File: src/rtl/piso_serializer_pkg.sv
// Shared definitions for the PISO serializer: FSM state encoding and default word width.
// The SIPO side and future deserializer framing use the same encodings.
package piso_serializer_pkg;

    typedef enum logic {
        StIdle  = 1'b0,
        StShift = 1'b1
    } piso_state_e;

    localparam int unsigned DefaultDataWidth = 4;

endpackage

File: src/rtl/piso_serializer_if.sv
// Parallel-word handshake and serial stream bundle for the PISO serializer.
interface piso_serializer_if #(
    parameter int unsigned DATA_WIDTH = piso_serializer_pkg::DefaultDataWidth
);

    logic                  in_valid;
    logic                  in_ready;
    logic [DATA_WIDTH-1:0] in_data;
    logic                  serial_out;
    logic                  serial_valid;
    logic                  serial_last;

    // Upstream producer / stream observer side
    modport master (
        output in_valid,
        output in_data,
        input  in_ready,
        input  serial_out,
        input  serial_valid,
        input  serial_last
    );

    // Serializer side
    modport slave (
        input  in_valid,
        input  in_data,
        output in_ready,
        output serial_out,
        output serial_valid,
        output serial_last
    );

endinterface

File: src/rtl/piso_shift_reg.sv
// Loadable shift register emitting one bit per shift, MSB-first or LSB-first.
// Vacated bit positions fill with zero; load takes priority over shift.
module piso_shift_reg #(
    parameter int unsigned DATA_WIDTH = 4,
    parameter bit          MSB_FIRST  = 1'b1
) (
    input  logic                  clk,
    input  logic                  rst,
    input  logic                  load,
    input  logic                  shift,
    input  logic [DATA_WIDTH-1:0] load_data,
    output logic                  sbit
);

    logic [DATA_WIDTH-1:0] sreg_q, sreg_d;

    always_comb begin
        sreg_d = sreg_q;
        if (load) begin
            sreg_d = load_data;
        end else if (shift) begin
            if (MSB_FIRST) begin
                sreg_d = {sreg_q[DATA_WIDTH-2:0], 1'b0};
            end else begin
                sreg_d = {1'b0, sreg_q[DATA_WIDTH-1:1]};
            end
        end
    end

    always_ff @(posedge clk) begin
        if (rst) begin
            sreg_q <= '0;
        end else begin
            sreg_q <= sreg_d;
        end
    end

    assign sbit = MSB_FIRST ? sreg_q[DATA_WIDTH-1] : sreg_q[0];

endmodule

File: src/rtl/piso_serializer.sv
// Parallel-in/serial-out stage: accepts a word on valid/ready and streams it one bit
// per clock, reloading on the last-bit edge so back-to-back words leave no gap.
module piso_serializer
    import piso_serializer_pkg::*;
#(
    parameter int unsigned DATA_WIDTH = DefaultDataWidth,
    parameter bit          MSB_FIRST  = 1'b1
) (
    input logic              clk,
    input logic              rst,
    piso_serializer_if.slave bus
);

    localparam int unsigned     CNT_W   = $clog2(DATA_WIDTH);
    localparam logic [CNT_W-1:0] CNT_MAX = CNT_W'(DATA_WIDTH - 1);

    piso_state_e      state_q, state_d;
    logic [CNT_W-1:0] cnt_q, cnt_d;
    logic             load, shift, sbit;
    logic             ready, handshake, at_last;

    // Ready depends on registered state only, never on in_valid.
    assign at_last   = (state_q == StShift) && (cnt_q == '0);
    assign ready     = (state_q == StIdle) || at_last;
    assign handshake = bus.in_valid && ready;

    always_comb begin
        state_d = state_q;
        cnt_d   = cnt_q;
        load    = 1'b0;
        shift   = 1'b0;
        unique case (state_q)
            StIdle: begin
                if (handshake) begin
                    load    = 1'b1;
                    cnt_d   = CNT_MAX;
                    state_d = StShift;
                end
            end
            StShift: begin
                if (cnt_q == '0) begin
                    if (handshake) begin
                        load  = 1'b1;
                        cnt_d = CNT_MAX;
                    end else begin
                        shift   = 1'b1;
                        state_d = StIdle;
                    end
                end else begin
                    shift = 1'b1;
                    cnt_d = cnt_q - CNT_W'(1);
                end
            end
            default: state_d = StIdle;
        endcase
    end

    always_ff @(posedge clk) begin
        if (rst) begin
            state_q <= StIdle;
            cnt_q   <= '0;
        end else begin
            state_q <= state_d;
            cnt_q   <= cnt_d;
        end
    end

    piso_shift_reg #(
        .DATA_WIDTH (DATA_WIDTH),
        .MSB_FIRST  (MSB_FIRST)
    ) u_shift_reg (
        .clk       (clk),
        .rst       (rst),
        .load      (load),
        .shift     (shift),
        .load_data (bus.in_data),
        .sbit      (sbit)
    );

    assign bus.in_ready     = ready;
    assign bus.serial_valid = (state_q == StShift);
    assign bus.serial_out   = (state_q == StShift) && sbit;
    assign bus.serial_last  = at_last;

endmodule

File: src/flat_wrapper.sv
// flat-port wrapper written by rule: the top's interface ports become plain ports
module piso_serializer_flat import piso_serializer_pkg::*;
#(
    parameter int unsigned DATA_WIDTH = DefaultDataWidth,
    parameter bit          MSB_FIRST  = 1'b1
)
  (clk, rst, bus_in_valid, bus_in_data, bus_in_ready, bus_serial_out, bus_serial_valid, bus_serial_last);
  piso_serializer_if #(.DATA_WIDTH(DATA_WIDTH)) bus_i ();
  input logic clk;
  input logic rst;
  input wire logic [$bits(bus_i.in_valid)-1:0] bus_in_valid;
  input wire logic [$bits(bus_i.in_data)-1:0] bus_in_data;
  output wire logic [$bits(bus_i.in_ready)-1:0] bus_in_ready;
  output wire logic [$bits(bus_i.serial_out)-1:0] bus_serial_out;
  output wire logic [$bits(bus_i.serial_valid)-1:0] bus_serial_valid;
  output wire logic [$bits(bus_i.serial_last)-1:0] bus_serial_last;
  assign bus_i.in_valid = bus_in_valid;
  assign bus_i.in_data = bus_in_data;
  assign bus_in_ready = bus_i.in_ready;
  assign bus_serial_out = bus_i.serial_out;
  assign bus_serial_valid = bus_i.serial_valid;
  assign bus_serial_last = bus_i.serial_last;
  piso_serializer #(.DATA_WIDTH(DATA_WIDTH), .MSB_FIRST(MSB_FIRST)) u_core (.clk(clk), .rst(rst), .bus(bus_i));
endmodule
File: config.mk
export PLATFORM = ihp-sg13g2
export DESIGN_NAME = piso_serializer_flat
export DESIGN_NICKNAME = d
export VERILOG_FILES = /design/src/rtl/piso_serializer_pkg.sv /design/src/rtl/piso_serializer_if.sv /design/src/rtl/piso_shift_reg.sv /design/src/rtl/piso_serializer.sv /design/src/flat_wrapper.sv
export SDC_FILE = /design/constraint.sdc
export NUM_CORES = 1
export LEC_CHECK = 0
export ABC_AREA = 1
export CORE_AREA = 18 18 81 84
export CTS_BUF_LIST = sg13g2_buf_4
export CTS_CLUSTER_DIAMETER = 80
export DETAILED_ROUTE_END_ITERATION = 10
export DIE_AREA = 0 0 99 102
export DONT_BUFFER_PORTS = 1
export HOLD_SLACK_MARGIN = 0.06
export PLACE_DENSITY = 0.37
export RECOVER_POWER = 50
export SLEW_MARGIN = 20
export SYNTH_ARGS = -nofsm -noshare
export SYNTH_HDL_FRONTEND = slang
export SYNTH_SLANG_ARGS = --single-unit
export TNS_END_PERCENT = 10
File: constraint.sdc
create_clock -name clk -period 1.5 [get_ports clk]
set_input_delay 0.225 -clock clk [delete_from_list [all_inputs] [get_ports clk]]
set_output_delay 0.225 -clock clk [all_outputs]
set_load 0.01 [all_outputs]
After elaboration in Yosys (flattened, before gate mapping). Cells that the tools add are included.

Memories kept: 0. Latch bits: 0. Word-level logic and storage cells: 24. Register bits: 7. Output and inout port bits: 4. Input port bits: 7. Bits in read-only memories: 0. Memory bits (writable): 0.

Mux-type cells: 13. Add/sub/neg operators: 1. Shifts and indexed selects: 0. Divide/modulo/power cells: 0. $mul: 0. Reductions and logical operators: 6. Equal/unequal tests: 0. Order comparisons: 0. Bitwise operators: 1.

Operators by type and width (count): $mux W4 (2); $mux W1 (6); $mux W2 (2); $pmux W1 S2 (2); $pmux W2 S2 (1); $logic_and A1 B1 Y1 (3); $logic_not A2 Y1 (1); $reduce_bool A2 Y1 (1); $sub A2 B1 Y2 const B (1); $logic_or A1 B1 Y1 (1); $not A1 Y1 (1).

Longest topological paths before layout. Gate-level depths: netlist of run 1.

Word-level depth: 9. Mapped depth: 5. Gate-level depth less buffers: 5.

By module. Synthesis of run 1 repeated with hierarchy kept, for this count alone.

Cells, all modules: 50. Area total of the unflattened synthesis: 693.1 um2.

Modules (own cells, without submodules): piso_shift_reg (cells each 28, times used 1, sequential area each 196.0 um2, area each 388.2 um2); piso_serializer (cells each 22, times used 1, sequential area each 147.0 um2, area each 304.8 um2).

Worst setup path after synthesis of run 1. OpenSTA, ideal clock, no wires.

Kind: flip-flop to flip-flop. From: register u_core.state_q, in the netlist u_core.bus.serial_valid. To: register u_core.u_shift_reg.sreg_q[1]. Cell stages (with the launch flop): 6. Arrival: 0.626 ns. Path buffers: 0. Setup slack: 0.757 ns. Cells stage by stage: dfrbpq_1 > nand2_2 > nand3_1 > nand2_1 > nor2b_1 > nor2b_1.

Longest elaborated chain between the ends: 7. Elaborated cells on any way between the ends: 12. Those cells by class: mux (7); bitwise (1); reduce/logical (4).

RTL lines: from (decl) (line piso_serializer.sv:17) `piso_state_e state_q, state_d;`; from (signal assigned) (line piso_serializer.sv:60) `state_q <= StIdle;`; from (signal assigned) (line piso_serializer.sv:63) `state_q <= state_d;`; $logic_and A1 B1 Y1 / $not A1 Y1 (equally long branches) (line piso_serializer.sv:23, piso_serializer.sv:24, piso_serializer.sv:32); $logic_or A1 B1 Y1 (line piso_serializer.sv:24) `assign ready = (state_q == StIdle) || at_last;`; $logic_and A1 B1 Y1 (line piso_serializer.sv:25) `assign handshake = bus.in_valid && ready;`; $mux W1 (on tied branches) (line piso_serializer.sv:34, piso_serializer.sv:42); $mux W1 (line piso_serializer.sv:41) `if (cnt_q == '0) begin`; $pmux W1 S2 / $mux W1 (equally long branches) (line piso_serializer.sv:32) `unique case (state_q)`; $mux W4 / $reduce_bool A2 Y1 (equally long branches); to (signal assigned) (line piso_shift_reg.sv:34) `sreg_q <= sreg_d;`; to (decl) (line piso_shift_reg.sv:15) `logic [DATA_WIDTH-1:0] sreg_q, sreg_d;`.

Several ways; a longest one is shown, not always the timed one. A chain may end at the register's enable or synchronous reset.

Worst setup path after layout of run 1.
From: register u_core.state_q, in the netlist u_core.bus.serial_valid. To: output bus_in_ready.

Longest elaborated chain between the ends: 2. Elaborated cells on any way between the ends: 3. Those cells by class: bitwise (1); reduce/logical (2).

RTL lines: $logic_and A1 B1 Y1 / $not A1 Y1 (equally long branches) (line piso_serializer.sv:23, piso_serializer.sv:24); $logic_or A1 B1 Y1 (*) (line piso_serializer.sv:24); to (decl) (line flat_wrapper.sv:13) `output wire logic [$bits(bus_i.in_ready)-1:0] bus_in_ready;`.

Every way passes the cells marked *; elsewhere a longest branch is shown, timed or not.

==> impl_metrics.yaml, run 1 <==
global_route:
  grt_pass1_wl_mm: 2.109
  antenna_found_initial: 0
  grtUsageTotal_pct: 2.211
  grt_max_degree: 9
  grt_overflow: 0
  grt_pass1_vias: 341
timing:
  slew_viol_final: 0
  drv_fanout: 0
  finalClockSkew_ns: 0.004302
  finalCriticalPeriod_ns: 1.043
  slew_headroom_pct: 92.36
  setup_violations: 0
  fmax_mhz: 958.9
  setup_tns_ns: 0
  worst_pin_slew_ns: 0.1915
  rsz0062_at_grt: "no"
  setup_slack_ns: 0.4571
  hold_violations: 0
  finalCritPeriodShare_pct: 69.53
synthesis:
  ys_seq_area_share_pct: 48.84
  yosys-top-cells-area: "dfrbpq_1 (49%), nand2_1 (12%), nor2b_1 (12%)"
  synthFlopType: "dfrbpq_1"
  synth_common_cells: "nand2_1 (12), nor2b_1 (9), dfrbpq_1 (7)"
  yosysMostFrequentCell: "nand2_1"
  ys_types: 14
  syn_area_per_cell_um2: 14.04
  ys_ff_latch: 7
  synth_cells: 50
  synth_top_area_share_pct: 48.84
  ys_warn_count: 1
  synth_area_um2: 702.2
  synthDominantAreaCellType: "dfrbpq_1"
setup_path:
  start_kind: "flop"
  critical-path-top-delay-family: "simple AND/OR/NAND/NOR gates"
  worstPathArrival_ns: 0.82
  cp_common_cell: "nand2_1"
  critical_path.max_stage_delay_ns: 0.28
  cp.required_ns: 1.27
  crit_slowest_cell: "dfrbpq_1"
  crit_chain: "nand2_1, nand2_1, inv_1"
  end_kind: "primary output"
  crit_type: "flop to primary output"
  cp_num_buf_inv: 1
  cp_max_fo: 7
clock_tree:
  clkLatencyLatePin_ns: 0.16
  hold_buffers: 0
  path_clk_slew_ns: 0.04
  clockBufferDepth: 2
  cts-buffers-inserted: 3
  cts_resized: 0
  cts_root_buf: "buf_4"
  htree_levels: 1
  post-cts-setup-buffers: 0
  cts_sinks: 7
  cts_tree: "done"
final_layout:
  fillers: 303
  multi_input_area_um2: 315.7
  fin_cells: 60
  seq_area_um2: 342.9
  post_route_cells_drive_above_1_share_pct: 8.333
  area_growth_pct: 12.66
  n_antenna_cell: 0
  nets: 68
placed_design:
  portBuffers: 0
  dpl.cell_count: 56
  dp_hpwl_um: 982.8
  pre_cts_slack_ns: 0.6347
  gp_congestion: 0.4355
die:
  fp-row-count: 17
  ios: 11
  start_util_pct: 17.51
  core_um2: 4010
  nWellTaps: 0
  dieArea_um2: 10100
  die-width_um: 99
  chipHeight_um: 102
worst_hold_path:
  holdCritPathClass: "input pin to flop"
routing:
  routed_via_density: 5.017
  drt_wl_total_mm: 1.245
  drt_pass1_iterations: 4
  drt-initial-drc-count: 19
  wire_per_inst_um: 20.75
  drc: 0
  vias: 301
  postRouteAntennaNets: 0
power_and_ir_drop:
  p_sw_share_pct: 17.51
  pwr-share-clk_pct: 28.6
  power_frac_comb_pct: 7.6
  leakage_nw: 200.2
  p_int_uw: 357.0
  total_power_uw: 433.0
  power_frac_seq_pct: 63.8
  p_switching_uw: 75.84
  ir_worst_vdd_uv: 3212
  powerDensity_nw_per_um2: 547.4
job:
  max-cap-violations: 0
outcome:
  status: "complete, no violations"
[stage by stage]
stage | util (%) | instance area (um2) | hold slack (ns)
2_1_floorplan | - | 745.7 | 0.2738
3_3_place_gp | 18.60 | 745.7 | 0.2816
3_5_place_dp | 18.60 | 745.7 | 0.2799
4_1_cts | 19.82 | 794.7 | 0.1012
5_1_grt | 19.73 | 791.1 | 0.09647
6_report | 19.73 | 791.1 | 0.1086
[cell type report]
cell class | count | area share, %
sequential | 7 | 43.35
multi-input combinational | 36 | 39.91
tie | 7 | 6.422
clock buffer | 3 | 5.505
inverter | 6 | 4.128
clock inverter | 1 | 0.6881
[flip-flops by register name (all words and copies together) (netlist names)]
signal	count
u_core.u_shift_reg.sreg_q	4
u_core.bus.serial_valid	1
u_core.cnt_q	2
[cell families after synthesis]
| logic type | share of synthesized area [%] |
|---|---|
| and+or+nand+nor | 38.24 |
| DFF | 48.84 |
| AOI/OAI and AO/OA | 7.235 |
| other | 1.034 |
| buffers and inverters | 4.651 |
[path summary, 6_finish.rpt]
path                                        startpoint                                        end  slack (ns)  depth (start not counted)
max reg2reg         u_core.bus.serial_valid$_SDFF_PP0_  u_core.u_shift_reg.sreg_q[1]$_SDFFE_PP0P_        0.55                          5
max                 u_core.bus.serial_valid$_SDFF_PP0_                               bus_in_ready        0.46                          3
min                                                rst         u_core.bus.serial_valid$_SDFF_PP0_        0.11                          1
min reg2reg  u_core.u_shift_reg.sreg_q[0]$_SDFFE_PP0P_  u_core.u_shift_reg.sreg_q[0]$_SDFFE_PP0P_        0.31                          2
[per-layer routing]
layer	global-route usage (%)	vias to the layer above	wire (um)
Metal2	5.783	121	755
Metal4	0	0	0
Metal3	3.307	0	490
Metal1	-	180	-
Metal5	0	-	0
[power groups by stage]
stage | clock network, mW | registers [mW] | logic (mW)
floorplan | 0 | 0.277 | 0.0278
global placement | 0 | 0.280 | 0.0340
detailed placement | 0 | 0.280 | 0.0334
CTS | 0.129 | 0.277 | 0.0335
global route | 0.141 | 0.278 | 0.0394
finish | 0.124 | 0.276 | 0.0329
[placed cells by master (no fill, tap or decap)]
master    netlist  layout
nand2_1        12      13
nor2b_1         9       9
inv_1           6       7
dfrbpq_1        7       7
tiehi           1       7
nand4_1         3       3
a21oi_1         3       3
buf_4           0       3
nand3_1         2       2
nand2_2         2       1
nor3_1          1       1
nor2_1          1       1
a221oi_1        1       1
nor2_2          1       1
o21ai_1         1       1
Power figures use the tool's default switching activity.
==> inputs of run 2 (changes only) <==
--- a/config.mk
+++ b/config.mk
@@ -5,7 +5,7 @@
 export SDC_FILE = /design/constraint.sdc
 export NUM_CORES = 1
 export LEC_CHECK = 0
-export ABC_AREA = 1
+export ABC_AREA = 0
 export CORE_AREA = 18 18 81 84
 export CTS_BUF_LIST = sg13g2_buf_4
 export CTS_CLUSTER_DIAMETER = 80
@@ -13,7 +13,7 @@
 export DIE_AREA = 0 0 99 102
 export DONT_BUFFER_PORTS = 1
 export HOLD_SLACK_MARGIN = 0.06
-export PLACE_DENSITY = 0.37
+export PLACE_DENSITY = 0.38
 export RECOVER_POWER = 50
 export SLEW_MARGIN = 20
 export SYNTH_ARGS = -nofsm -noshare
==> constraint.sdc (replaced) <==
create_clock -name clk -period 0.85 [get_ports clk]
set_input_delay 0.1275 -clock clk [delete_from_list [all_inputs] [get_ports clk]]
set_output_delay 0.1275 -clock clk [all_outputs]
set_load 0.01 [all_outputs]
==> impl_metrics.yaml, run 2 <==
setup_path:
  rrSetupSlack_ns: 0.07
  reg2reg_depth: 4
  start_kind: "flop"
  crit_chain: "o21ai_1, buf_2"
  crit_type: "flop to primary output"
  cp.required_ns: 0.72
  crit_slowest_cell: "dfrbpq_2"
  worstReg2RegStart: "u_core.cnt_q[0]$_SDFF_PP0_"
  end_kind: "primary output"
  critical_path.max_stage_delay_ns: 0.21
  worstPathArrival_ns: 0.67
  cp_max_fo: 5
  critical-path-top-delay-family: "flip-flops"
  cp_num_buf_inv: 1
  rr_endpoint: "u_core.u_shift_reg.sreg_q[1]$_SDFFE_PP0P_"
synthesis:
  yosys-top-cells-area: "dfrbpq_1 (48%), nand3_1 (9.0%), a21o_1 (5.4%)"
  synthDominantAreaCellType: "dfrbpq_1"
  ys_seq_area_share_pct: 48.46
  synth_area_um2: 707.6
  syn_area_per_cell_um2: 16.46
  ys_warn_count: 1
  synth_cells: 43
  synthFlopType: "dfrbpq_1"
  ys_ff_latch: 7
  synth_top_area_share_pct: 48.46
  ys_types: 18
  synth_common_cells: "dfrbpq_1 (7), nand3_1 (7), nand2_1 (4)"
power_and_ir_drop:
  total_power_uw: 778.8
  powerDensity_nw_per_um2: 921.1
  leakage_nw: 198.6
  ir_worst_vdd_uv: 2812
clock_tree:
  clkLatencyLatePin_ns: 0.16
  cts_root_buf: "buf_4"
  clockBufferDepth: 2
  cts-buffers-inserted: 3
  cts_sinks: 7
  cts_tree: "done"
  path_clk_slew_ns: 0.04
  htree_levels: 1
final_layout:
  final_cell_mix: "nand3_1 (7), tiehi (7), nand2_1 (4), dfrbpq_1 (4)"
  top_register: "u_core.u_shift_reg.sreg_q"
  n_antenna_cell: 0
  post_route_cells_drive_above_1_share_pct: 17.86
  largest_reg_flops: 4
  final_cell_area_um2: 845.5
  area_growth_pct: 19.49
  fillers: 294
  final_core_util_pct: 21.09
  nets: 64
timing:
  fmax_mhz: 1247
  setup_tns_ns: 0
  hold_violations: 0
  slew_headroom_pct: 92.66
  finalCriticalPeriod_ns: 0.8019
  slew_viol_final: 0
  finalCritPeriodShare_pct: 94.34
  finalClockSkew_ns: 0.001473
  worst_pin_slew_ns: 0.1840
  rsz0062_at_grt: "no"
  drv_fanout: 0
  setup_slack_ns: 0.04811
  setup_violations: 0
die:
  core_um2: 4010
  dieArea_um2: 10100
  nWellTaps: 0
  ios: 11
  start_util_pct: 17.65
  fp-row-count: 17
  die-width_um: 99
  chipHeight_um: 102
global_route:
  grt_max_degree: 10
  grt_pass1_vias: 328
  grt_overflow: 0
  grtUsageTotal_pct: 2.190
  grt_pass1_wl_mm: 2.124
  antenna_found_initial: 0
worst_hold_path:
  hp-start: "bus_in_valid"
  holdCritPathClass: "input pin to flop"
  min_to: "u_core.u_shift_reg.sreg_q[0]$_SDFFE_PP0P_"
  whs_path_depth: 2
routing:
  routed_via_density: 5.714
  drt_pass1_iterations: 2
  wire_per_inst_um: 25.11
  drt_wl_total_mm: 1.406
  vias: 320
  drt-initial-drc-count: 17
  drc: 0
  postRouteAntennaNets: 0
placed_design:
  gp_congestion: 0.4843
  portBuffers: 0
  post_dp_cell_area_um2: 753.0
  pre_cts_slack_ns: 0.06963
outcome:
  status: "complete, no violations"
job:
  max-cap-violations: 0
## run 2: changes by cell type in the layout (fill, tap and decap cells not counted), moves of 2 or more
| cell | delta |
|---|---|
| a21o_1 | +3 |
| and2_1 | +2 |
| buf_2 | +2 |
| dfrbpq_1 | -3 |
| dfrbpq_2 | +3 |
| inv_1 | -4 |
| nand2_1 | -9 |
| nand3_1 | +5 |
| nand3b_1 | +3 |
| nand4_1 | -3 |
| nor2b_1 | -8 |
## run 2: worst max path at each step
stage / from / endpoint / cells after the start
2_1_floorplan: u_core.cnt_q[0]$_SDFF_PP0_ / u_core.u_shift_reg.sreg_q[1]$_SDFFE_PP0P_ / 3
3_3_place_gp: u_core.cnt_q[0]$_SDFF_PP0_ / u_core.u_shift_reg.sreg_q[1]$_SDFFE_PP0P_ / 3
3_5_place_dp: u_core.cnt_q[0]$_SDFF_PP0_ / u_core.u_shift_reg.sreg_q[1]$_SDFFE_PP0P_ / 3
4_1_cts: u_core.cnt_q[0]$_SDFF_PP0_ / bus_in_ready / 2
5_1_grt: u_core.cnt_q[0]$_SDFF_PP0_ / u_core.u_shift_reg.sreg_q[1]$_SDFFE_PP0P_ / 4
6_report: u_core.cnt_q[0]$_SDFF_PP0_ / bus_in_ready / 2
## run 2: logic make-up after synthesis
logic type	share of synthesized area (%)
simple gates	26.92
compound gates	13.33
flops	48.46
buf+inv	5.641
xor+xnor	2.051
mux	2.564
other cells	1.026
## run 2: metal layers
layer | track usage, % | part of all wire (%) | vias up | routed length (um)
Metal1 | - | - | 176 | -
Metal2 | 5.595 | 53 | 140 | 752
Metal3 | 3.382 | 44 | 4 | 622
Metal4 | 0 | 2.2 | 0 | 31
Metal5 | 0 | 0 | - | 0
## run 2: layout make-up
class	instances	area, um2	share of cell area (%)
sequential	7	348.4	41.20
inverter	2	10.89	1.288
multi-input combinational	31	321.1	37.98
clock inverter	1	5.443	0.6438
tie	7	50.80	6.009
clock buffer	3	43.55	5.150
timing repair buffer	5	65.32	7.725
## run 2: power breakdown
part / switching (mW) / internal [mW] / total, mW
logic: 0.0326 / 0.0352 / 0.0678
registers: 0.0156 / 0.478 / 0.494
clock network: 0.0847 / 0.132 / 0.217
## run 2: stage by stage
step	cells	hold WS [ns]
after floorplan	49	0.1802
after global placement	49	0.1858
after detailed placement	49	0.1882
after CTS	55	0.08355
after global routing	56	0.09311
final	56	0.08441
## run 2: what timing repair did
item / CTS / global route
setup buffers: 1 / 1
endpoints found under the hold margin: 4 / 0
pin swaps: 1 / 1
resized for setup: 1 / 4
setup endpoints to repair: 2 / 5
hold buffers: 1 / 0
## run 2: worst reg2reg max path: cells and delay by family (launching register included)
family	cells	stage delay [ns]
flip-flops	1	0.21
AO/OA/AOI/OAI	1	0.17
AND/OR/NAND/NOR	2	0.16
buffers and inverters	1	0.13
==> inputs of run 3 (changes only) <==
--- a/config.mk
+++ b/config.mk
@@ -13,7 +13,7 @@
 export DIE_AREA = 0 0 99 102
 export DONT_BUFFER_PORTS = 1
 export HOLD_SLACK_MARGIN = 0.06
-export PLACE_DENSITY = 0.38
+export PLACE_DENSITY = 0.3
 export RECOVER_POWER = 50
 export SLEW_MARGIN = 20
 export SYNTH_ARGS = -nofsm -noshare
==> impl_metrics.yaml, run 3 (synthesis gave the netlist of run 2 again) <==
clock_tree:
  path_clk_slew_ns: 0.04
  clockBufferDepth: 2
  cts_tree: "done"
  cts_sinks: 7
  cts-buffers-inserted: 3
  clkLatencyLatePin_ns: 0.16
  cts_root_buf: "buf_4"
  htree_levels: 1
power_and_ir_drop:
  leakage_nw: 196.3
  ir_worst_vdd_uv: 3353
  powerDensity_nw_per_um2: 914.1
  total_power_uw: 777.8
global_route:
  antenna_found_initial: 0
  grtUsageTotal_pct: 2.274
  grt_max_degree: 10
  grt_pass1_vias: 339
  grt_pass1_wl_mm: 2.275
  grt_overflow: 0
final_layout:
  final_core_util_pct: 21.22
  fin_cells: 59
  largest_reg_flops: 4
  area_growth_pct: 20.26
  final_cell_area_um2: 851.0
  top_register: "u_core.u_shift_reg.sreg_q"
  nets: 67
  post_route_cells_drive_above_1_share_pct: 15.25
  n_antenna_cell: 0
  final_cell_mix: "nand3_1 (7), tiehi (7), buf_1 (5), nand2_1 (4), dfrbpq_1 (4)"
timing:
  rsz0062_at_grt: "yes"
  worst_pin_slew_ns: 0.2000
  hold_violations: 0
  finalClockSkew_ns: 0.006175
  finalCritPeriodShare_pct: 93.17
  timing.hold.ws_ns: 0.08242
  setup_slack_ns: 0.05807
  setup_violations: 0
  slew_viol_final: 0
  fmax_mhz: 1263
  slew_headroom_pct: 92.03
  setup_tns_ns: 0
  drv_fanout: 0
  finalCriticalPeriod_ns: 0.7919
setup_path:
  start_kind: "flop"
  crit_type: "flop to primary output"
  cp.required_ns: 0.72
  cp_max_fo: 5
  worstPathArrival_ns: 0.66
  cp_common_cell: "buf_2"
  crit_chain: "o21ai_1, buf_2, buf_2"
  end_kind: "primary output"
  critical_path.max_stage_delay_ns: 0.21
  crit_slowest_cell: "dfrbpq_2"
placed_design:
  portBuffers: 0
  dp_hpwl_mm: 1.102
  post_dp_cell_area_um2: 758.4
  gp_congestion: 0.4393
  pre_cts_slack_ns: 0.09308
  dpl.cell_count: 52
die:
  nWellTaps: 0
  start_util_pct: 17.65
  core_um2: 4010
  die-width_um: 99
  ios: 11
  dieArea_um2: 10100
  fp-row-count: 17
  chipHeight_um: 102
job:
  max-cap-violations: 0
outcome:
  status: "complete, no violations"
routing:
  drc: 0
  postRouteAntennaNets: 0
  drt_pass1_iterations: 3
  drt_wl_total_mm: 1.456
  drt-initial-drc-count: 25
  routed_via_density: 5.610
  vias: 331
  wire_per_inst_um: 24.68
worst_hold_path:
  holdCritPathClass: "input pin to flop"
## run 3: cell count changes in the layout (fill, tap and decap cells not counted), sizes merged
| cell | delta |
|---|---|
| buf | +3 |
## run 3: cell type report
type | instances | area [um2]
Fill cell | 302 | 3159
Sequential cell | 7 | 348.4
Multi-Input combinational cell | 31 | 321.1
Timing Repair Buffer | 8 | 70.76
Tie cell | 7 | 50.80
Clock buffer | 3 | 43.55
Inverter | 2 | 10.89
Clock inverter | 1 | 5.443
## run 3: critical path: cells and delay by family (launching register included)
family / cells / cell delay [ns]
buffers and inverters: 2 / 0.20
AO/OA/AOI/OAI: 1 / 0.10
flip-flops: 1 / 0.21
## run 3: worst paths after layout
kind,start,to,slack [ns],depth (start not counted)
max,u_core.cnt_q[0]$_SDFF_PP0_,bus_in_ready,0.06,3
min,bus_in_valid,u_core.u_shift_reg.sreg_q[0]$_SDFFE_PP0P_,0.08,2
max reg2reg,u_core.cnt_q[0]$_SDFF_PP0_,u_core.u_shift_reg.sreg_q[1]$_SDFFE_PP0P_,0.09,5
min reg2reg,u_core.u_shift_reg.sreg_q[3]$_SDFFE_PP0P_,u_core.u_shift_reg.sreg_q[3]$_SDFFE_PP0P_,0.31,2
## run 3: power by group
group / internal [mW] / switching (mW)
sequential: 0.478 / 0.0157
clock: 0.132 / 0.0844
combinational: 0.0331 / 0.0340
## run 3: routing by layer
layer / routed length (um) / track usage (%) / part of all wire (%) / up-vias
Metal2: 815 / 5.642 / 56 / 150
Metal5: 0 / 0 / 0 / -
Metal1: - / - / - / 181
Metal3: 641 / 3.642 / 44 / 0
Metal4: 0 / 0 / 0 / 0
## run 3: timing repair
action                     CTS  global route
hold endpoints to repair     4             0
setup buffers                0             2
gates resized for setup      2             4
setup endpoints to repair    2             3
hold buffers                 1             0
